This design was run with a modified .lib file in place of the original IHP SG13G2 PDK's. Gate delays, capacitances and power were changed (see the excerpt below), so these are not the results of the original IHP SG13G2. The PDK's .lef, .gds and wire RC files are unchanged.

==> config.mk <==
export PLATFORM = ihp-sg13g2
export DESIGN_NAME = serial_tx_shifter
export DESIGN_NICKNAME = d
export VERILOG_FILES = /design/src/rtl/serial_tx_shifter_pkg.sv /design/src/rtl/serial_tx_shifter_baud.sv /design/src/rtl/serial_tx_shifter.sv
export SDC_FILE = /design/constraint.sdc
export NUM_CORES = 1
export LEC_CHECK = 0
export BUFFER_PORTS_ARGS = -buffer_cell sg13g2_buf_2
export CAP_MARGIN = 40
export CORE_UTILIZATION = 45
export CTS_BUF_LIST = sg13g2_buf_16
export CTS_CLUSTER_SIZE = 5
export DETAILED_ROUTE_END_ITERATION = 10
export GPL_TIMING_DRIVEN = 0
export LIB_FILES = /design/modified/sg13g2_stdcell_typ_1p20V_25C.lib
export PLACE_DENSITY = 0.68
export SYNTH_ARGS = -nofsm -noshare
export SYNTH_HDL_FRONTEND = slang
export SYNTH_SLANG_ARGS = --single-unit
export TNS_END_PERCENT = 20
==> constraint.sdc <==
create_clock -name clk -period 1.3 [get_ports clk]
set_clock_uncertainty 0.2 [all_clocks]
set_input_delay 0.26 -clock clk [delete_from_list [all_inputs] [get_ports clk]]
set_output_delay 0.26 -clock clk [all_outputs]
set_load 0.03 [all_outputs]
==> src/rtl/serial_tx_shifter_pkg.sv <==
// Shared definitions for the serial transmitter: FSM state encodings and
// a helper for sizing small counters.
package serial_tx_defs;

  localparam int STATE_W = 3;

  localparam logic [STATE_W-1:0] ST_IDLE   = 3'd0;
  localparam logic [STATE_W-1:0] ST_START  = 3'd1;
  localparam logic [STATE_W-1:0] ST_DATA   = 3'd2;
  localparam logic [STATE_W-1:0] ST_PARITY = 3'd3;
  localparam logic [STATE_W-1:0] ST_STOP   = 3'd4;

  typedef enum logic [STATE_W-1:0] {
    IDLE   = ST_IDLE,
    START  = ST_START,
    DATA   = ST_DATA,
    PARITY = ST_PARITY,
    STOP   = ST_STOP
  } tx_state_e;

  // Counter width able to hold 0..n-1, never narrower than one bit.
  function automatic int cnt_width(input int n);
    return (n > 1) ? $clog2(n) : 1;
  endfunction

endpackage

==> src/rtl/serial_tx_shifter_baud.sv <==
// Bit-period counter: counts enabled cycles 0..CLKS_PER_BIT-1 and flags the
// last cycle of each serial bit.
module baud_tick_counter
  import serial_tx_defs::*;
#(
  parameter int CLKS_PER_BIT = 4
) (
  input  logic clk,
  input  logic rst_n,
  input  logic en,
  input  logic clear,
  output logic tick
);

  localparam int CW = cnt_width(CLKS_PER_BIT);
  localparam logic [CW-1:0] LAST = CW'(CLKS_PER_BIT - 1);

  logic [CW-1:0] cnt;

  // With CLKS_PER_BIT=1 the count stays at 0 and tick is permanently high.
  always_ff @(posedge clk or negedge rst_n) begin
    if (!rst_n) begin
      cnt <= '0;
    end else if (en) begin
      if (clear || tick) cnt <= '0;
      else               cnt <= cnt + CW'(1);
    end
  end

  assign tick = (cnt == LAST);

endmodule

==> src/rtl/serial_tx_shifter.sv <==
// Parallel-in serial-out framer: start bit, data LSB first, optional even
// parity, stop bit, each held CLKS_PER_BIT enabled cycles.
module serial_tx_shifter
  import serial_tx_defs::*;
#(
  parameter int DATA_WIDTH   = 8,
  parameter int CLKS_PER_BIT = 4,
  parameter int PARITY_EN    = 0
) (
  input  logic                  clk,
  input  logic                  rst_n,
  input  logic                  en,
  input  logic [DATA_WIDTH-1:0] tx_data,
  input  logic                  tx_valid,
  output logic                  tx_ready,
  output logic                  tx_out,
  output logic                  busy
);

  localparam int BW = cnt_width(DATA_WIDTH);
  localparam logic [BW-1:0] LAST_BIT = BW'(DATA_WIDTH - 1);

  tx_state_e             state,  state_nxt;
  logic [DATA_WIDTH-1:0] shreg,  shreg_nxt;
  logic [BW-1:0]         bitcnt, bitcnt_nxt;
  logic                  par,    par_nxt;
  logic                  txo_nxt;
  logic                  busy_nxt;
  logic                  tick;
  logic                  accept;

  assign tx_ready = (state == IDLE) && en;
  assign accept   = tx_valid && tx_ready;

  // Held in clear while idle so the first bit of a frame gets a full period.
  baud_tick_counter #(
    .CLKS_PER_BIT(CLKS_PER_BIT)
  ) u_baud (
    .clk  (clk),
    .rst_n(rst_n),
    .en   (en),
    .clear(state == IDLE),
    .tick (tick)
  );

  always_comb begin
    state_nxt  = state;
    shreg_nxt  = shreg;
    bitcnt_nxt = bitcnt;
    par_nxt    = par;
    txo_nxt    = tx_out;
    busy_nxt   = busy;
    unique case (state)
      IDLE: begin
        if (accept) begin
          state_nxt  = START;
          shreg_nxt  = tx_data;
          par_nxt    = ^tx_data;
          bitcnt_nxt = '0;
          txo_nxt    = 1'b0;
          busy_nxt   = 1'b1;
        end
      end
      START: begin
        if (tick) begin
          state_nxt = DATA;
          txo_nxt   = shreg[0];
        end
      end
      DATA: begin
        if (tick) begin
          if (bitcnt == LAST_BIT) begin
            if (PARITY_EN != 0) begin
              state_nxt = PARITY;
              txo_nxt   = par;
            end else begin
              state_nxt = STOP;
              txo_nxt   = 1'b1;
            end
          end else begin
            shreg_nxt  = shreg >> 1;
            bitcnt_nxt = bitcnt + BW'(1);
            txo_nxt    = shreg_nxt[0];
          end
        end
      end
      PARITY: begin
        if (tick) begin
          state_nxt = STOP;
          txo_nxt   = 1'b1;
        end
      end
      STOP: begin
        if (tick) begin
          state_nxt = IDLE;
          txo_nxt   = 1'b1;
          busy_nxt  = 1'b0;
        end
      end
      default: begin
        state_nxt = IDLE;
        txo_nxt   = 1'b1;
        busy_nxt  = 1'b0;
      end
    endcase
  end

  // A low enable freezes every register, so a pause only stretches the current bit.
  always_ff @(posedge clk or negedge rst_n) begin
    if (!rst_n) begin
      state  <= IDLE;
      shreg  <= '0;
      bitcnt <= '0;
      par    <= 1'b0;
      tx_out <= 1'b1;
      busy   <= 1'b0;
    end else if (en) begin
      state  <= state_nxt;
      shreg  <= shreg_nxt;
      bitcnt <= bitcnt_nxt;
      par    <= par_nxt;
      tx_out <= txo_nxt;
      busy   <= busy_nxt;
    end
  end

endmodule

==> ihp-sg13g2_excerpts/config.mk <==
# Some lines of ihp-sg13g2/config.mk
# The design's config.mk overrides what is set with ?=.
export DONT_USE_CELLS += \
sg13g2_lgcp_1 \
sg13g2_sighold \
sg13g2_slgcp_1 \
sg13g2_dfrbp_2
export CORE_MARGIN ?= 17.5
export PLACE_DENSITY ?= 0.65
export MIN_ROUTING_LAYER    ?= Metal2
export MAX_ROUTING_LAYER    ?= Metal5
==> ihp-sg13g2_excerpts/tech.lef <==
# Some lines of ihp-sg13g2/lef/sg13g2_tech.lef
LAYER Metal1
  TYPE ROUTING ;
  DIRECTION HORIZONTAL ;
  PITCH 0.42 ;
  WIDTH 0.16 ;
END Metal1
LAYER Metal2
  TYPE ROUTING ;
  DIRECTION VERTICAL ;
  PITCH 0.48 ;
  WIDTH 0.20 ;
END Metal2
LAYER Metal3
  TYPE ROUTING ;
  DIRECTION HORIZONTAL ;
  PITCH 0.42 ;
  WIDTH 0.20 ;
END Metal3
LAYER Metal4
  TYPE ROUTING ;
  DIRECTION VERTICAL ;
  PITCH 0.48 ;
  WIDTH 0.20 ;
END Metal4
LAYER Metal5
  TYPE ROUTING ;
  DIRECTION HORIZONTAL ;
  PITCH 0.42 ;
  WIDTH 0.20 ;
END Metal5
# Some lines of ihp-sg13g2/lef/sg13g2_stdcell.lef
SITE CoreSite
  CLASS CORE ;
  SIZE 0.48 BY 3.78 ;
END CoreSite
==> ihp-sg13g2_excerpts/setRC.tcl <==
# Some lines of ihp-sg13g2/setRC.tcl
# Resistance in kohm and capacitance in pF, per um of wire. Final timing uses extracted values instead.
set_layer_rc -layer Metal2 -resistance 2.53519E-03 -capacitance 1.69121E-04
set_layer_rc -layer Metal3 -resistance 1.54329E-03 -capacitance 1.82832E-04
set_layer_rc -layer Metal4 -resistance 6.31424E-04 -capacitance 1.66454E-04
set_layer_rc -layer Metal5 -resistance 6.84051E-04 -capacitance 8.57431E-05
set_wire_rc -signal -resistance 2.07259E-03 -capacitance 1.73072E-04
set_wire_rc -clock -resistance 2.48603E-03 -capacitance 1.44812E-04
==> ihp-sg13g2_excerpts/modified/cells.lib <==
/* modified .lib: these are not the original PDK's values */
/* Excerpt of the modified library that the flow read. It holds, for a selection of cell families,
   the type with the most instances after synthesis of the first run. It also covers part of the
   worst setup path after synthesis of the first run. Delay tables are given for some arcs of that
   path, cut to the rows and columns near its slews and loads. Further tables are examples, with
   their first few index points only. Other cells, attributes and tables are omitted. */
/* /design/modified/sg13g2_stdcell_typ_1p20V_25C.lib (modified) */
library (sg13g2_stdcell_typ_1p20V_25C) {
  delay_model : table_lookup;
  capacitive_load_unit (1,pf);
  leakage_power_unit : "1pW";
  time_unit : "1ns";
  voltage_unit : "1V";
  nom_voltage : 1.2;
  power_lut_template (POWER_7x7ds1) {
    variable_1 : input_transition_time;
    variable_2 : total_output_net_capacitance;
  }
  lu_table_template (TIMING_DELAY_7x7ds1) {
    variable_1 : input_net_transition;
    variable_2 : total_output_net_capacitance;
  }
  power_lut_template (passive_POWER_7x1ds1) {
    variable_1 : input_transition_time;
  }
  cell (sg13g2_a21oi_1) {
    area : 9.072;
    cell_leakage_power : 152.254;
    pin (Y) {
      direction : "output";
      function : "!((A1*A2)+B1)";
      max_capacitance : 0.3;
      timing () {
        related_pin : "A1";
        timing_sense : negative_unate;
        timing_type : combinational;
        cell_rise (TIMING_DELAY_7x7ds1) {
          index_1 ("0.0186, 0.0966");
          index_2 ("0.001, 0.0234");
          values ( \
            "0.0511321, 0.194786", \
            "0.0791861, 0.230167" \
          );
        }
      }
    }
    pin (A1) {
      direction : "input";
      capacitance : 0.00268239;
      rise_capacitance : 0.00265747;
      fall_capacitance : 0.00270731;
    }
    pin (A2) {
      direction : "input";
      capacitance : 0.00271405;
      rise_capacitance : 0.00275528;
      fall_capacitance : 0.00267281;
    }
    pin (B1) {
      direction : "input";
      capacitance : 0.00256168;
      rise_capacitance : 0.00262443;
      fall_capacitance : 0.00249893;
    }
  }
  cell (sg13g2_and2_1) {
    area : 9.072;
    cell_leakage_power : 155.499;
    pin (X) {
      direction : "output";
      function : "(A*B)";
      max_capacitance : 0.3;
      timing () {
        related_pin : "A";
        timing_sense : positive_unate;
        timing_type : combinational;
        cell_rise (TIMING_DELAY_7x7ds1) {
          index_1 ("0.0186, 0.0966");
          index_2 ("0.001, 0.0234, 0.039");
          values ( \
            "0.0669605, 0.136433, 0.180573", \
            "0.0994721, 0.169927, 0.213991" \
          );
        }
      }
    }
    pin (A) {
      direction : "input";
      capacitance : 0.00195777;
      rise_capacitance : 0.00195916;
      fall_capacitance : 0.00195637;
    }
    pin (B) {
      direction : "input";
      capacitance : 0.00195281;
      rise_capacitance : 0.00199391;
      fall_capacitance : 0.00191171;
    }
  }
  cell (sg13g2_buf_16) {
    area : 45.36;
    cell_leakage_power : 2078.09;
    pin (X) {
      direction : "output";
      function : "A";
      max_capacitance : 4.8;
      timing () {
        related_pin : "A";
        timing_sense : positive_unate;
        timing_type : combinational;
        cell_rise (TIMING_DELAY_7x7ds1) {
          index_1 ("0.0186, 0.0966");
          index_2 ("0.001, 0.3744");
          values ( \
            "0.0458951, 0.106552", \
            "0.0767602, 0.138396" \
          );
        }
      }
      internal_power () {
        related_pin : "A";
        rise_power (POWER_7x7ds1) {
          index_1 ("0.0186, 0.0966, 0.174");
          index_2 ("0.001, 0.3744, 0.624");
          values ( \
            "0.0959542, 0.106781, 0.107503", \
            "0.0944454, 0.10196, 0.104454", \
            "0.0959824, 0.100313, 0.10106" \
          );
        }
      }
    }
    pin (A) {
      direction : "input";
      capacitance : 0.0132989;
      rise_capacitance : 0.0135219;
      fall_capacitance : 0.0130759;
    }
  }
  cell (sg13g2_dfrbpq_1) {
    area : 48.9888;
    cell_leakage_power : 449.254;
    pin (Q) {
      direction : "output";
      function : "IQ";
      max_capacitance : 0.3;
      timing () {
        related_pin : "CLK";
        timing_sense : non_unate;
        timing_type : rising_edge;
        cell_rise (TIMING_DELAY_7x7ds1) {
          index_1 ("0.0186, 0.0966");
          index_2 ("0.001, 0.0234");
          values ( \
            "0.2204, 0.312394", \
            "0.273375, 0.36618" \
          );
        }
      }
    }
    pin (CLK) {
      direction : "input";
      capacitance : 0.00224344;
      rise_capacitance : 0.00240517;
      fall_capacitance : 0.00205475;
      internal_power () {
        rise_power (passive_POWER_7x1ds1) {
          index_1 ("0.0186, 0.0966, 0.174");
          values ( \
            "0.00872697, 0.0084218, 0.00844265" \
          );
        }
      }
    }
    pin (D) {
      direction : "input";
      capacitance : 0.00114989;
      rise_capacitance : 0.00114172;
      fall_capacitance : 0.00115807;
    }
    pin (RESET_B) {
      direction : "input";
      capacitance : 0.00412019;
      rise_capacitance : 0.00412824;
      fall_capacitance : 0.00411349;
    }
    ff (IQ,IQN) {
      clear : "RESET_B'";
      clocked_on : "CLK";
      next_state : "D";
    }
  }
  cell (sg13g2_inv_1) {
    area : 5.4432;
    cell_leakage_power : 50.4026;
    pin (Y) {
      direction : "output";
      function : "!(A)";
      max_capacitance : 0.3;
    }
    pin (A) {
      direction : "input";
      capacitance : 0.0025807;
      rise_capacitance : 0.00262728;
      fall_capacitance : 0.00253414;
    }
  }
  cell (sg13g2_inv_8) {
    area : 18.144;
    pin (Y) {
      direction : "output";
      function : "!(A)";
      max_capacitance : 2.4;
      timing () {
        related_pin : "A";
        timing_sense : negative_unate;
        timing_type : combinational;
        cell_fall (TIMING_DELAY_7x7ds1) {
          index_1 ("0.0186, 0.0966");
          index_2 ("0.001, 0.1872, 0.312");
          values ( \
            "0.0211963, 0.0961782, 0.142504", \
            "0.0413428, 0.156788, 0.207372" \
          );
        }
      }
    }
    pin (A) {
      direction : "input";
      capacitance : 0.0202056;
      rise_capacitance : 0.0205669;
      fall_capacitance : 0.0198444;
    }
  }
  cell (sg13g2_mux2_1) {
    area : 18.144;
    cell_leakage_power : 182.291;
    pin (X) {
      direction : "output";
      function : "(!S*A0)+(S*A1)";
      max_capacitance : 0.3;
      timing () {
        related_pin : "A0";
        timing_sense : positive_unate;
        timing_type : combinational;
        cell_fall (TIMING_DELAY_7x7ds1) {
          index_1 ("0.0186, 0.0966");
          index_2 ("0.001, 0.0234");
          values ( \
            "0.107876, 0.190494", \
            "0.142949, 0.226777" \
          );
        }
      }
      internal_power () {
        related_pin : "S";
        rise_power (POWER_7x7ds1) {
          index_1 ("0.0186, 0.0966");
          index_2 ("0.001, 0.0234");
          values ( \
            "0.0106198, 0.0110651", \
            "0.010513, 0.0109357" \
          );
        }
      }
    }
    pin (A0) {
      direction : "input";
      capacitance : 0.0020298;
      rise_capacitance : 0.0020608;
      fall_capacitance : 0.0019988;
    }
    pin (A1) {
      direction : "input";
      capacitance : 0.00210577;
      rise_capacitance : 0.00213664;
      fall_capacitance : 0.00207489;
    }
    pin (S) {
      direction : "input";
      capacitance : 0.00368673;
      rise_capacitance : 0.00372051;
      fall_capacitance : 0.00365294;
    }
  }
  cell (sg13g2_nand2b_1) {
    area : 9.072;
    cell_leakage_power : 110.611;
    pin (Y) {
      direction : "output";
      function : "!(!A_N*B)";
      max_capacitance : 0.3;
      timing () {
        related_pin : "A_N";
        timing_sense : positive_unate;
        timing_type : combinational;
        cell_rise (TIMING_DELAY_7x7ds1) {
          index_1 ("0.0186, 0.0966");
          index_2 ("0.001, 0.0234");
          values ( \
            "0.0458391, 0.103455", \
            "0.0751882, 0.133307" \
          );
        }
      }
    }
    pin (A_N) {
      direction : "input";
      capacitance : 0.00161437;
      rise_capacitance : 0.00163591;
      fall_capacitance : 0.00159283;
    }
    pin (B) {
      direction : "input";
      capacitance : 0.00217827;
      rise_capacitance : 0.00226347;
      fall_capacitance : 0.00209307;
    }
  }
  cell (sg13g2_nor2_1) {
    area : 7.2576;
    cell_leakage_power : 82.9235;
    pin (Y) {
      direction : "output";
      function : "!(A+B)";
      max_capacitance : 0.3;
    }
    pin (A) {
      direction : "input";
      capacitance : 0.00291905;
      rise_capacitance : 0.00289169;
      fall_capacitance : 0.00294641;
    }
    pin (B) {
      direction : "input";
      capacitance : 0.0028023;
      rise_capacitance : 0.00287306;
      fall_capacitance : 0.00273153;
    }
  }
  cell (sg13g2_nor3_2) {
    area : 16.3296;
    pin (Y) {
      direction : "output";
      function : "!(A+B+C)";
      max_capacitance : 0.6;
      timing () {
        related_pin : "B";
        timing_sense : negative_unate;
        timing_type : combinational;
        cell_rise (TIMING_DELAY_7x7ds1) {
          index_1 ("0.0186, 0.0966");
          index_2 ("0.001, 0.0468");
          values ( \
            "0.0750491, 0.312498", \
            "0.103523, 0.346246" \
          );
        }
      }
    }
    pin (A) {
      direction : "input";
      capacitance : 0.0055293;
      rise_capacitance : 0.00546615;
      fall_capacitance : 0.00559245;
    }
    pin (B) {
      direction : "input";
      capacitance : 0.00552173;
      rise_capacitance : 0.00552014;
      fall_capacitance : 0.0055233;
    }
    pin (C) {
      direction : "input";
      capacitance : 0.00534898;
      rise_capacitance : 0.00551342;
      fall_capacitance : 0.00518452;
    }
  }
  cell (sg13g2_o21ai_1) {
    area : 9.072;
    cell_leakage_power : 153.234;
    pin (Y) {
      direction : "output";
      function : "!((A1+A2)*B1)";
      max_capacitance : 0.3;
      timing () {
        related_pin : "A1";
        timing_sense : negative_unate;
        timing_type : combinational;
        cell_rise (TIMING_DELAY_7x7ds1) {
          index_1 ("0.0186, 0.0966");
          index_2 ("0.001, 0.0234, 0.039");
          values ( \
            "0.0561469, 0.187847, 0.278027", \
            "0.0800926, 0.215067, 0.305484" \
          );
        }
      }
    }
    pin (A1) {
      direction : "input";
      capacitance : 0.00276467;
      rise_capacitance : 0.00284063;
      fall_capacitance : 0.00268871;
    }
    pin (A2) {
      direction : "input";
      capacitance : 0.00273929;
      rise_capacitance : 0.00289258;
      fall_capacitance : 0.002586;
    }
    pin (B1) {
      direction : "input";
      capacitance : 0.0026319;
      rise_capacitance : 0.00270569;
      fall_capacitance : 0.0025581;
    }
  }
  cell (sg13g2_or2_2) {
    area : 10.8864;
    cell_leakage_power : 262.266;
    pin (X) {
      direction : "output";
      function : "(A+B)";
      max_capacitance : 0.6;
      timing () {
        related_pin : "A";
        timing_sense : positive_unate;
        timing_type : combinational;
        cell_rise (TIMING_DELAY_7x7ds1) {
          index_1 ("0.0186, 0.0966, 0.174");
          index_2 ("0.001, 0.0468");
          values ( \
            "0.061917, 0.128514", \
            "0.100553, 0.167865", \
            "0.126947, 0.196251" \
          );
        }
      }
    }
    pin (A) {
      direction : "input";
      capacitance : 0.00267714;
      rise_capacitance : 0.00266436;
      fall_capacitance : 0.00268992;
    }
    pin (B) {
      direction : "input";
      capacitance : 0.00248916;
      rise_capacitance : 0.00254627;
      fall_capacitance : 0.00243203;
    }
  }
  cell (sg13g2_xnor2_1) {
    area : 14.5152;
    cell_leakage_power : 151.918;
    pin (Y) {
      direction : "output";
      function : "!(A^B)";
      max_capacitance : 0.3;
      timing () {
        related_pin : "A";
        timing_sense : non_unate;
        timing_type : combinational;
        cell_rise (TIMING_DELAY_7x7ds1) {
          index_1 ("0.0186, 0.0966, 0.174");
          index_2 ("0.001, 0.0234");
          values ( \
            "0.041341, 0.141675", \
            "0.0622727, 0.166123", \
            "0.0752759, 0.187239" \
          );
        }
      }
    }
    pin (A) {
      direction : "input";
      capacitance : 0.00624019;
      rise_capacitance : 0.00627703;
      fall_capacitance : 0.00620335;
    }
    pin (B) {
      direction : "input";
      capacitance : 0.00564802;
      rise_capacitance : 0.00567167;
      fall_capacitance : 0.00562438;
    }
  }
}
(results with the modified .lib)
# Word-level counts from Yosys, hierarchy flattened
# Index checks and enable logic that the tools add are counted.
# word_totals
ff_bits	18
latchBits	0
ram_bits	0
mem_bits_ro	0
output_inout_bits	3
elab_cells	59
n_memories	0
# op_classes
addsub	2
n_mul	0
n_div	0
magnitude_cmp	0
n_eq_ne	14
shift	0
muxes	25
bitwise	1
n_reduce_logical	11
# op_table
operator	n
2-to-1 mux 3 bit	9
2-to-1 mux 8 bit	3
one-hot mux 8 bit (2 select lines)	1
one-hot mux 3 bit (5 select lines)	1
!= test 2 x 1 -> 1 bit (second input constant)	5
AND reduction 5 bit	2
2-to-1 mux 1 bit	7
AND reduction 7 bit	1
equality test 3 x 2 -> 1 bit (second input constant)	2
equality test 3 bit (second input constant)	2
!= test 2 bit (second input constant)	3
one-hot mux 3 bit (2 select lines)	1
one-hot mux 1 bit (4 select lines)	1
AND reduction 4 bit	1
adder 3 x 1 -> 3 bit (second input constant)	1
equality test 3 x 1 -> 1 bit (second input constant)	1
logical NOT 3 bit	1
one-hot mux 1 bit (3 select lines)	1
OR reduction 3 bit	1
adder 2 x 1 -> 2 bit (second input constant)	1
equality test 2 bit (second input constant)	1
logical AND 1 bit	2
2-to-1 mux 2 bit	1
nonzero test 2 bit	1
other kinds (3)	3

# Longest topological paths before layout
# Gate-level depths: netlist of the first run.
# depth
word_depth	5
mapped_depth	6
mapped_depth_nobuf	4

# Hierarchy
# A second synthesis of the first run with hierarchy kept.
# unflattened
cells_unflattened	101
hier_area_um2	1859.7
# modules_own_cells
mod	instances	cells_per_inst	area_each_um2	seq_area_each_um2
serial_tx_shifter	1	91	1690.9	783.8
baud_tick_counter	1	10	168.7	98.0

# Least setup slack after synthesis of the first run
# Ideal clock, no wire load.
# synth_path
path_type	flip-flop to flip-flop
startpoint	register state[1]
endpoint	register shreg[0]
setup_ns	0.173
arrival_time_ns	0.966
required_ns	0.927
slack_ns	-0.039
stages_incl_launch_ff	6
cell_sequence	dfrbpq_1 > buf_16 > inv_8 > nor3_2 > mux2_1 > mux2_1
# synth_via
elab_chain_cells	5
elab_cells_between_ends	10
classes_between	eq/ne (4); mux (1); reduce/logical (5)
# synth_lines
item	line_no	text
from (decl)	serial_tx_shifter.sv:23	tx_state_e state, state_nxt;
from (signal assigned)	serial_tx_shifter.sv:118	state <= state_nxt;
logical NOT 3 bit	serial_tx_shifter.sv:32, serial_tx_shifter.sv:53	
logical AND 1 bit	serial_tx_shifter.sv:32	assign tx_ready = (state == IDLE) && en;
logical AND 1 bit	serial_tx_shifter.sv:33	assign accept = tx_valid && tx_ready;
!= test 2 bit (no line)	n/a	
AND reduction 5 bit (no line)	n/a	
to (signal assigned)	serial_tx_shifter.sv:119	shreg <= shreg_nxt;
to (decl)	serial_tx_shifter.sv:24	logic [DATA_WIDTH-1:0] shreg, shreg_nxt;
# Several ways; a longest one is shown, not always the timed one.
# A chain may end at the register's enable or synchronous reset.

# Worst setup path after layout of the first run
# Same ends and word-level chain as after synthesis.

# Use of the excerpt's cells after synthesis of the first run
# synth_cells_by_type
cell_type	n	area_um2
dfrbpq_1	18	881.8
mux2_1	17	308.4
o21ai_1	9	81.6
a21oi_1	6	54.4
nor2_1	5	36.3
nand2b_1	4	36.3
inv_1	4	21.8
and2_1	3	27.2
buf_16	2	90.7
or2_2	2	21.8
inv_8	1	18.1
nor3_2	1	16.3
xnor2_1	1	14.5
types not in the excerpt (12)	23	252.2
all cells	96	1861.6

# Cell delays on the worst setup path before layout of the first run
# Ideal clock, no wire load.
# synth_path_start
path_type	flip-flop to flip-flop
launch_clock_arrival_ns	0.0000
# synth_arcs
cell_type	pins	edge_in_out	input_slew_ns	fanout	output_load_pF	arc_delay_ns
dfrbpq_1	CLK to Q	rise to rise	0.0000	1	0.0135	0.2591
buf_16	A to X	rise to rise	0.0920	10	0.0451	0.0822
inv_8	A to Y	rise to fall	0.0233	3	0.0110	0.0266
nor3_2	B to Y	fall to rise	0.0155	10	0.0334	0.2416
mux2_1	S to X	rise to fall	0.2784	1	0.0020	0.2406
mux2_1	A0 to X	fall to fall	0.0365	1	0.0012	0.1165
# synth_path_end
arrival_time_ns	0.9664
required_ns	0.9270
slack_ns	-0.0394

(results with the modified .lib)
==> implementation parameters, run 1 <==
Parameter                              Value

Critical path
  WP data arrival ... 1.03 ns
  Startpoint Class ... flip-flop
  Worst Setup End Kind ... flip-flop
  Top fanout value on the critical path ... 7
  Classification of the worst setup path ... flip-flop to flip-flop
  Required time of the critical path ... 1.03 ns

Clock tree
  Count of hold buffers inserted by post-cts repair ... 0
  TritonCTS clock tree ... built
  Root buffer cell ... sg13g2_buf_16
  CTS buffer count ... 5
  Number of levels in the clock H-tree ... 2
  Clock insertion delay at the later pin of the skew report ... 0.10 ns
  Number of clock sinks ... 18
  Max Buffers Root-to-Sink ... 2
  Clk slew on worst S/H paths ... around 0.020 ns

Pwr
  Net switching power of the design ... 0.571 mW
  Leakage power figure ... 110 nW
  Total power divided by cell area ... about 1100 mW/mm2
  Proportion of total power due to net switching ... between 20% and 30%
  Internal power summed over all cells ... between 2 and 2.5 mW
  Clock power frac ... 32.1%
  Share of total power in sequential cells ... 33.3%
  Maximum vdd drop ... 0.00861 V
  Total Power ... 2.79 mW
  Combinational Power Share ... 34.6%

Final layout
  Top library cells by usage in the layout, fill and taps aside ... 17 x sg13g2_mux2_1, 17 x sg13g2_buf_1, 15 x sg13g2_buf_2
  Total inserted antenna cells ... 0
  Layout net count ... 150
  Area growth from synthesis to layout ... 31.0%
  Share of layout cells above drive strength 1 ... 33.3%

STA
  Highest Clock Rate ... 771 MHz
  Post-layout min period ... 1.30 ns
  Headroom to the max-slew limit ... ~90%
  Final-report hold violation count ... 0
  Number of max-fanout violations in the final report ... 0
  Unrepaired setup endpoints after global routing ... yes
  Final worst-path setup slack ... 0.00328 ns
  Post-route clock period utilization ... 99.7%
  Number of max-slew violations in the final report ... 0
  Setup-failing EPs final ... 0
  Worst Max-Slew Pin Slew ... around 0.18 ns

Synth
  Largest family of logic cells by synthesized area ... multiplexers
  Share of synthesized area occupied by flip-flops and latches ... 47.4%
  Share of the synthesized area in compound gates (AO/OA/AOI/OAI) ... 10.1%
  Xor/xnor share of the synthesized area ... 0.780%
  Flip-flop cell with the highest count after synthesis ... sg13g2_dfrbpq_1
  Post-synthesis cell type count ... 25
  Number of nets produced by synthesis ... about 110
  Multiplexer area fraction after synthesis ... around 17%
  Number of synthesized register bits ... 18
  Post-Synthesis Mean Instance Area ... about 19 um2
  Count of mapped cells out of synthesis ... between 90 and 100
  Netlist area before placement ... 0.00186 mm2
  Warnings, synthesis ... 1
  Simple logic cell fraction of the synthesized area ... 15.6%

Global route
  Total global routing track utilization ... around 5.4%
  Number of antenna violations at the first check in global routing ... 0
  Wire length of the first global-routing pass ... ~5600 um
  Overflow after GRT ... 0
  Vias in the first global route ... 859
  Maximum number of pins on one net before global-route repair ... 9

Floorplan
  Number of well-tap cells placed ... 0
  I/O pin count ... 15
  Core Box Area ... 0.00386 mm2
  Initial Util ... a little under 50%
  DIE WIDTH ... between 90 and 100 um
  Overall die area ... 0.00986 mm2
  Die height ... 99.3 um
  Placement row count ... 16

Flow run
  Number of max-cap violations ... 0

Route
  Number of antenna-violating nets in the routed design ... 0
  Metal2 routed wirelength after detailed routing ... 2160 um
  WL/cell ... 24.6 um
  Via count ... 797
  Vias per Instance ... 5.78
  First-pass detailed-route iteration total ... 4
  Detailed router's first-iteration violation count ... 33
  Final WL ... between 3000 and 4000 um
  Number of DRC violations after detailed routing ... 0
  Wire length on Metal3 ... 1220 um
  Routed length on Metal4 ... 18 um

Placed design
  Setup Slack @ Placement ... -0.297 ns
  Routability Congestion ... 0.436
  Post-detailed-placement half-perimeter wirelength ... between 2000 and 2500 um
  Port buffer count ... 13

Worst hold path
  Hold Path Class ... flip-flop to flip-flop

Run status
  Run status ... completed
==> layout make-up <==
| cell class | instances | area (um2) |
|---|---|---|
| fillers | 195 | 1420 |
| flip-flops and latches | 18 | 891 |
| clock buffers | 5 | 227 |
| multi-input cells | 68 | 840 |
| inverters | 5 | 39.9 |
| repair buffers | 38 | 406 |
| clock inverters | 2 | 10.9 |
| plain buffers | 2 | 23.6 |
==> final timing paths <==
kind / slack (ns) / cells after the start / startpoint / end
min in group asynchronous: 0.28 / 2 / rst_n / state[0]$_DFFE_PN0P_
setup / recovery: 0.003 / 6 / state[1]$_DFFE_PN0P_ / shreg[0]$_DFFE_PN0P_
setup reg to reg: 0.003 / 6 / state[1]$_DFFE_PN0P_ / shreg[0]$_DFFE_PN0P_
max in group asynchronous: 0.38 / 3 / rst_n / shreg[0]$_DFFE_PN0P_
hold / removal: 0.17 / 2 / busy$_DFFE_PN0P_ / busy$_DFFE_PN0P_
hold reg to reg: 0.17 / 2 / busy$_DFFE_PN0P_ / busy$_DFFE_PN0P_
==> through the flow <==
step	hold WS, ns	std cells	util, %	area, um2	setup TNS (ns)
final	0.169	138	63.2	2440	0
after floorplan	0.155	96	-	1860	0
after CTS	0.169	134	62.5	2410	0
after global placement	0.153	109	51.3	1980	-0.972
after global routing	0.195	138	63.2	2440	-0.513
after detailed placement	0.159	117	52.8	2040	-2.70
==> synth_stat cells, types with 3 or more instances <==
cell type | count | area share (%)
sg13g2_nand2b_1 | 4 | 1.9
sg13g2_mux2_1 | 17 | 17
sg13g2_nor2_1 | 5 | 1.9
sg13g2_inv_1 | 4 | 1.2
sg13g2_nand3_1 | 3 | 1.5
sg13g2_o21ai_1 | 9 | 4.4
sg13g2_dfrbpq_1 | 18 | 47
sg13g2_and2_1 | 3 | 1.5
sg13g2_nor2b_1 | 4 | 1.9
sg13g2_a21o_1 | 3 | 2.0
sg13g2_nand2_1 | 4 | 1.6
sg13g2_a21oi_1 | 6 | 2.9
==> flip-flops by register name, indices dropped and copies added (netlist names) <==
name and flops:
state 3, shreg 8, u_baud.cnt 2, tx_out 1, bitcnt 3, busy 1
==> cells by family after synthesis <==
kind of cell | after synthesis
AO/OA/AOI/OAI | 19
XOR/XNOR | 1
buffers and inverters | 10
flip-flops | 18
multiplexers | 17
AND/OR/NAND/NOR | 31
==> what timing repair did <==
action | 4_1_cts | 5_1_grt
resized for setup | 20 | 9
setup buffers | 12 | 6
pin swaps | 4 | 6
endpoints found under the setup margin | 14 | 13
==> layer usage <==
metal | vias to the layer above | global-route usage, % | part of all wire, %
Metal1 | 429 | - | -
Metal2 | 362 | 15.8 | 64
Metal4 | 0 | 0 | 0.53
Metal5 | - | 0 | 0
Metal3 | 6 | 7.10 | 36
==> power groups by stage <==
stage               clock, mW  combinational, mW  sequential [mW]
floorplan                   0              0.695            0.901
global placement            0              0.802            0.918
detailed placement          0              0.847            0.928
CTS                     0.908              0.943            0.929
global route            0.941               1.04            0.957
finish                  0.897              0.965            0.930
==> worst max-delay path, stage by stage, from the launching register on <==
cell and delay (ns):
sg13g2_dfrbpq_2 0.26, sg13g2_buf_8 0.07, sg13g2_inv_8 0.03, sg13g2_nor3_2 0.14
sg13g2_buf_8 0.10, sg13g2_mux2_1 0.19, sg13g2_mux2_1 0.14
Power figures use the tool's default switching activity.
==> run 2, diff against run 1 <==
SETUP_SLACK_MARGIN = 0.02   (was default)
(results with the modified .lib)
==> implementation parameters, run 2 (same netlist as run 1, synthesis figures left out) <==
Parameter                              Value

Route
  WL/cell ... 25.9 um (+5.2%)
  Routed length on Metal4 ... 22 um (+22%)
  Top routing layer in use ... Metal4
  First-pass detailed-route iteration total ... 4 (unchanged)
  Vias per Instance ... 5.92 (+2.5%)
  Via count ... 793 (-0.50%)
  Wire length on Metal3 ... 1200 um (-1.7%)
  Detailed router's first-iteration violation count ... 44 (+33%)
  Final WL ... 3470 um (+2.1%)
  Metal2 routed wirelength after detailed routing ... 2250 um (+4.2%)
  Number of antenna-violating nets in the routed design ... 0 (unchanged)
  Number of DRC violations after detailed routing ... 0 (unchanged)

Pwr
  Leakage power figure ... 112 nW (+1.2%)
  Total power divided by cell area ... 1170 mW/mm2 (+2.2%)
  Maximum vdd drop ... 0.0212 V (+150%)
  Total Power ... 2.85 mW (+2.0%)

STA
  Worst Max-Slew Pin Slew ... 0.171 ns (-0.0123 ns)
  Final hold slack ... 0.168 ns (-0.000823 ns)
  Post-layout min period ... 1.30 ns (+0.00358 ns)
  Final setup TNS ... -0.000300 ns (-0.000300 ns)
  Number of max-slew violations in the final report ... 0 (unchanged)
  Unrepaired setup endpoints after global routing ... yes
  Headroom to the max-slew limit ... 93.2% (+0.49 points)
  Number of max-fanout violations in the final report ... 0 (unchanged)
  Setup-failing EPs final ... 1 (+1)
  Final-report hold violation count ... 0 (unchanged)
  Final worst-path setup slack ... -0.000300 ns (-0.00358 ns)
  Post-route clock period utilization ... 100% (+0.28 points)
  Highest Clock Rate ... 769 MHz (-0.28%)

Critical path
  Reg-to-reg critical path endpoint ... shreg[0]$_DFFE_PN0P_
  WP data arrival ... 1.03 ns (about the same)
  Worst stage delay on the critical path ... 0.26 ns (about the same)
  Classification of the worst setup path ... flip-flop to flip-flop
  Launch point of the worst path ... state[1]$_DFFE_PN0P_
  Critical path depth in cells ... 6 (unchanged)
  Category of cells accounting for the largest share of critical-path delay ... multiplexers
  Worst Setup End Kind ... flip-flop
  Top fanout value on the critical path ... 7 (unchanged)
  Startpoint Class ... flip-flop
  Worst Reg-to-Reg Cells ... 6 (unchanged)
  Standard cell with the maximum stage delay on the critical path ... sg13g2_dfrbpq_2
  FF-to-FF setup slack ... -0.0003 ns (about the same)
  Sum of buffers and inverters on the critical path ... 3 (unchanged)
  RR Startpoint ... state[1]$_DFFE_PN0P_
  Sequence of cells on the critical path ... buf_8 -> inv_8 -> nor3_2 -> buf_8 -> mux2_1 -> mux2_1
  End point of the critical path ... shreg[0]$_DFFE_PN0P_
  Required time of the critical path ... 1.03 ns (about the same)

Clock tree
  Clock insertion delay at the later pin of the skew report ... 0.10 ns (about the same)
  Clk slew on worst S/H paths ... 0.02 ns (about the same)
  Number of levels in the clock H-tree ... 2 (unchanged)
  Max Buffers Root-to-Sink ... 2 (unchanged)
  Root buffer cell ... sg13g2_buf_16
  Count of hold buffers inserted by post-cts repair ... 0 (unchanged)
  Number of clock sinks ... 18 (unchanged)
  CTS buffer count ... 5 (unchanged)
  TritonCTS clock tree ... built

Floorplan
  Overall die area ... 0.00986 mm2 (unchanged)
  Die height ... 99.3 um (unchanged)
  DIE WIDTH ... 99.3 um (unchanged)
  Number of well-tap cells placed ... 0 (unchanged)
  Core Box Area ... 0.00386 mm2 (unchanged)
  Placement row count ... 16 (unchanged)
  I/O pin count ... 15 (unchanged)
  Initial Util ... 48.2% (unchanged)

Final layout
  Top library cells by usage in the layout, fill and taps aside ... 17 x sg13g2_mux2_1, 15 x sg13g2_buf_2, 14 x sg13g2_dfrbpq_1
  Most flop-heavy register ... shreg
  Max FFs per register ... 8 (unchanged)
  Layout net count ... 146 (-2.7%)
  Total inserted antenna cells ... 0 (unchanged)
  Share of layout cells above drive strength 1 ... 32.8% (-0.50 points)
  Most common library cell in the layout ignoring fill and taps ... sg13g2_mux2_1
  Largest registers ... shreg x8, bitcnt x3, state x3
  Area growth from synthesis to layout ... 30.7%

Global route
  Total global routing track utilization ... 5.60% (+0.15 points)
  Number of antenna violations at the first check in global routing ... 0 (unchanged)
  Overflow after GRT ... 0 (unchanged)
  Vias in the first global route ... 868 (+1.0%)
  Maximum number of pins on one net before global-route repair ... 9 (unchanged)
  Wire length of the first global-routing pass ... 5680 um (+2.3%)

Flow run
  Number of max-cap violations ... 0 (unchanged)

Placed design
  Setup Slack @ Placement ... -0.297 ns (unchanged)
  Post-detailed-placement half-perimeter wirelength ... 2370 um (unchanged)
  Routability Congestion ... 0.436 (unchanged)
  Port buffer count ... 13 (unchanged)

Worst hold path
  Hold Path Class ... flip-flop to flip-flop
  Hold path cells ... 2 (unchanged)
  Launch instance of the worst min-delay path ... busy$_DFFE_PN0P_

Run status
  Run status ... complete, but fails checks
  Violated checks ... negative setup slack
==> run 2: cell count changes in the layout (fill, tap and decap cells not counted), sizes merged <==
cell  delta
buf      -4
==> run 2: worst min path at each step <==
stage,endpoint,slack [ns]
3_5_place_dp,busy$_DFFE_PN0P_,0.16
6_report,busy$_DFFE_PN0P_,0.17
2_1_floorplan,u_baud.cnt[1]$_DFFE_PN0P_,0.16
3_3_place_gp,busy$_DFFE_PN0P_,0.15
5_1_grt,u_baud.cnt[0]$_DFFE_PN0P_,0.20
4_1_cts,busy$_DFFE_PN0P_,0.17
==> run 2: power by group <==
| part | switching [mW] | internal (mW) |
|---|---|---|
| Sequential | 0.0906 | 0.844 |
| Combinational | 0.333 | 0.682 |
| Clock | 0.161 | 0.735 |
| Total | 0.585 | 2.26 |
==> run 2: repair_timing <==
item	4_1_cts	5_1_grt
setup buffers	13	1
pin swaps	4	4
setup endpoints to repair	14	12
gates resized for setup	21	8
gates cloned	0	0
==> run 2: metal layers <==
| metal | global-route usage, % | up-vias |
|---|---|---|
| Metal2 | 16.5 | 359 |
| Metal3 | 7.10 | 10 |
| Metal5 | 0 | - |
| Metal1 | - | 424 |
| Metal4 | 0 | 0 |
==> run 2: layout make-up <==
cell class	instances	area, um2
Buffer	2	23.6
Clock buffer	5	227
Clock inverter	2	10.9
Fill cell	193	1430
Inverter	5	39.9
Multi-Input combinational cell	68	835
Sequential cell	18	889
Timing Repair Buffer	34	408
==> run 2: worst register-to-register path, stage delays in order (launching register included) <==
cell and delay [ns]:
sg13g2_dfrbpq_2 0.26, sg13g2_buf_8 0.07, sg13g2_inv_8 0.03, sg13g2_nor3_2 0.14, sg13g2_buf_8 0.10, sg13g2_mux2_1 0.20, sg13g2_mux2_1 0.14
==> run 2: metrics by stage <==
stage | cell area (um2) | instances | util [%]
floorplan | 1860 | 96 | -
global placement | 1980 | 109 | 51.3
detailed placement | 2040 | 117 | 52.8
CTS | 2380 | 134 | 61.7
global route | 2430 | 134 | 63.0
finish | 2430 | 134 | 63.0
==> run 3, diff against run 2 <==
GPL_TIMING_DRIVEN = default   (was 0)
(results with the modified .lib)
==> implementation parameters, run 3 (same netlist as run 1, synthesis figures left out) <==
Parameter                              Value

Final layout
  Share of layout cells above drive strength 1 ... 24.8% (-8.0 points)
  Layout Cells excl Fill ... 137 (+2.2%)
  Max FFs per register ... 8 (unchanged)
  Most common library cell in the layout ignoring fill and taps ... sg13g2_buf_1
  Most flop-heavy register ... shreg
  Largest registers ... shreg x8, bitcnt x3, state x3
  Count of fill cells added during filler insertion ... 193 (unchanged)
  Area growth from synthesis to layout ... 25.4%
  Footprint of the multi-input gates ... 815 um2 (-2.4%)
  Flip-flop and latch area ... 885 um2 (-0.41%)
  Layout net count ... 148 (+1.4%)
  Top library cells by usage in the layout, fill and taps aside ... 20 x sg13g2_buf_1, 17 x sg13g2_mux2_1, 16 x sg13g2_dfrbpq_1
  Final Instance Area ... 0.00234 mm2 (-4.0%)
  Total inserted antenna cells ... 0 (unchanged)
  Post-route core utilization ... 60.5% (-2.5 points)

Critical path
  Top fanout value on the critical path ... 7 (unchanged)
  Worst Setup End Kind ... flip-flop
  Startpoint Class ... flip-flop
  WP data arrival ... 0.99 ns (-0.04 ns)
  Classification of the worst setup path ... flip-flop to flip-flop
  Required time of the critical path ... 1.03 ns (about the same)
  FF-to-FF setup slack ... 0.04 ns (+0.04 ns)

Clock tree
  CTS buffer count ... 5 (unchanged)
  Clk slew on worst S/H paths ... 0.02 ns (about the same)
  Clock insertion delay at the later pin of the skew report ... 0.10 ns (about the same)
  TritonCTS clock tree ... built
  Count of hold buffers inserted by post-cts repair ... 0 (unchanged)
  Max Buffers Root-to-Sink ... 2 (unchanged)
  Root buffer cell ... sg13g2_buf_16
  Number of levels in the clock H-tree ... 2 (unchanged)
  Number of clock sinks ... 18 (unchanged)

STA
  Final hold slack ... 0.168 ns (+0.000151 ns)
  Worst Max-Slew Pin Slew ... 0.213 ns (+0.0421 ns)
  Unrepaired setup endpoints after global routing ... yes
  Number of max-slew violations in the final report ... 0 (unchanged)
  Highest Clock Rate ... 794 MHz (+3.3%)
  Setup-failing EPs final ... 0 (-1)
  Post-layout min period ... 1.26 ns (-0.0416 ns)
  Number of max-fanout violations in the final report ... 0 (unchanged)
  Headroom to the max-slew limit ... 91.5% (-1.7 points)
  Post-route clock period utilization ... 96.8% (-3.2 points)
  Final-report hold violation count ... 0 (unchanged)
  Final worst-path setup slack ... 0.0413 ns (+0.0416 ns)
  Final setup TNS ... 0 ns (+0.000300 ns)

Pwr
  Total power divided by cell area ... 1160 mW/mm2 (-0.73%)
  Total Power ... 2.71 mW (-4.7%)
  Leakage power figure ... 114 nW (+2.3%)
  Maximum vdd drop ... 0.00799 V (-62%)

Floorplan
  I/O pin count ... 15 (unchanged)
  Die height ... 99.3 um (unchanged)
  DIE WIDTH ... 99.3 um (unchanged)
  Overall die area ... 0.00986 mm2 (unchanged)
  Placement row count ... 16 (unchanged)
  Number of well-tap cells placed ... 0 (unchanged)
  Initial Util ... 48.2% (unchanged)
  Core Box Area ... 0.00386 mm2 (unchanged)

Global route
  Wire length of the first global-routing pass ... 4960 um (-13%)
  Total global routing track utilization ... 4.92% (-0.68 points)
  Overflow after GRT ... 0 (unchanged)
  Vias in the first global route ... 817 (-5.9%)
  Maximum number of pins on one net before global-route repair ... 9 (unchanged)
  Number of antenna violations at the first check in global routing ... 0 (unchanged)

Placed design
  Cell area after placement ... 0.00199 mm2 (-2.6%)
  Post-detailed-placement half-perimeter wirelength ... 2320 um (-2.4%)
  Routability Congestion ... 0.436 (unchanged)
  Port buffer count ... 14 (+1)
  Setup Slack @ Placement ... 0.0216 ns (+0.319 ns)
  Cell Count Post-Placement ... 123 (+5.1%)

Route
  Number of antenna-violating nets in the routed design ... 0 (unchanged)
  Via count ... 795 (+0.25%)
  First-pass detailed-route iteration total ... 4 (unchanged)
  Final WL ... 3080 um (-11%)
  Vias per Instance ... 5.80 (-1.9%)
  Number of DRC violations after detailed routing ... 0 (unchanged)
  Detailed router's first-iteration violation count ... 17 (-61%)
  WL/cell ... 22.5 um (-13%)

Flow run
  Number of max-cap violations ... 0 (unchanged)

Worst hold path
  Hold Path Class ... flip-flop to flip-flop

Run status
  Run status ... completed
-- run 3: cell types whose count changed in the layout (fill, tap and decap cells not counted), moves of 2 or more --
cell / change
sg13g2_buf_8: -3
sg13g2_buf_1: +7
sg13g2_dfrbpq_1: +2
sg13g2_dfrbpq_2: -2
sg13g2_nor2b_2: -2
sg13g2_nor2b_1: +2
-- run 3: final timing paths --
check                                      from                     to  cells after the start
setup / recovery           state[1]$_DFFE_PN0P_   shreg[4]$_DFFE_PN0P_                      6
hold / removal                 busy$_DFFE_PN0P_       busy$_DFFE_PN0P_                      2
setup reg to reg           state[1]$_DFFE_PN0P_   shreg[4]$_DFFE_PN0P_                      6
hold reg to reg                busy$_DFFE_PN0P_       busy$_DFFE_PN0P_                      2
max in group asynchronous                 rst_n  bitcnt[1]$_DFFE_PN0P_                      2
min in group asynchronous                 rst_n   state[0]$_DFFE_PN0P_                      1
-- run 3: power by group --
| part | internal [mW] | switching, mW |
|---|---|---|
| Clock | 0.737 | 0.161 |
| Combinational | 0.581 | 0.313 |
| Sequential | 0.840 | 0.0798 |
-- run 3: timing repair --
item	CTS	global route
pin swaps	0	2
endpoints found under the setup margin	3	11
setup buffers	3	3
resized for setup	0	10
-- run 3: final cells by class --
type                    count  area share (%)
inverters                   5            1.71
clock inverters             3           0.699
clock buffers               5            9.71
multi-input cells          68            34.9
repair buffers             38            15.1
flip-flops and latches     18            37.9
-- run 3: metal layers --
metal	vias up	wire [um]	track usage, %
Metal5	-	0	0
Metal4	0	73	0.457
Metal3	11	1200	6.49
Metal2	354	1810	13.7
Metal1	430	-	-
-- run 3: worst max-delay path: stages (launching register included) --
cell	delay, ns
sg13g2_dfrbpq_2	0.27
sg13g2_buf_8	0.07
sg13g2_inv_8	0.03
sg13g2_nor3_2	0.13
sg13g2_buf_8	0.10
sg13g2_mux2_1	0.17
sg13g2_mux2_1	0.13
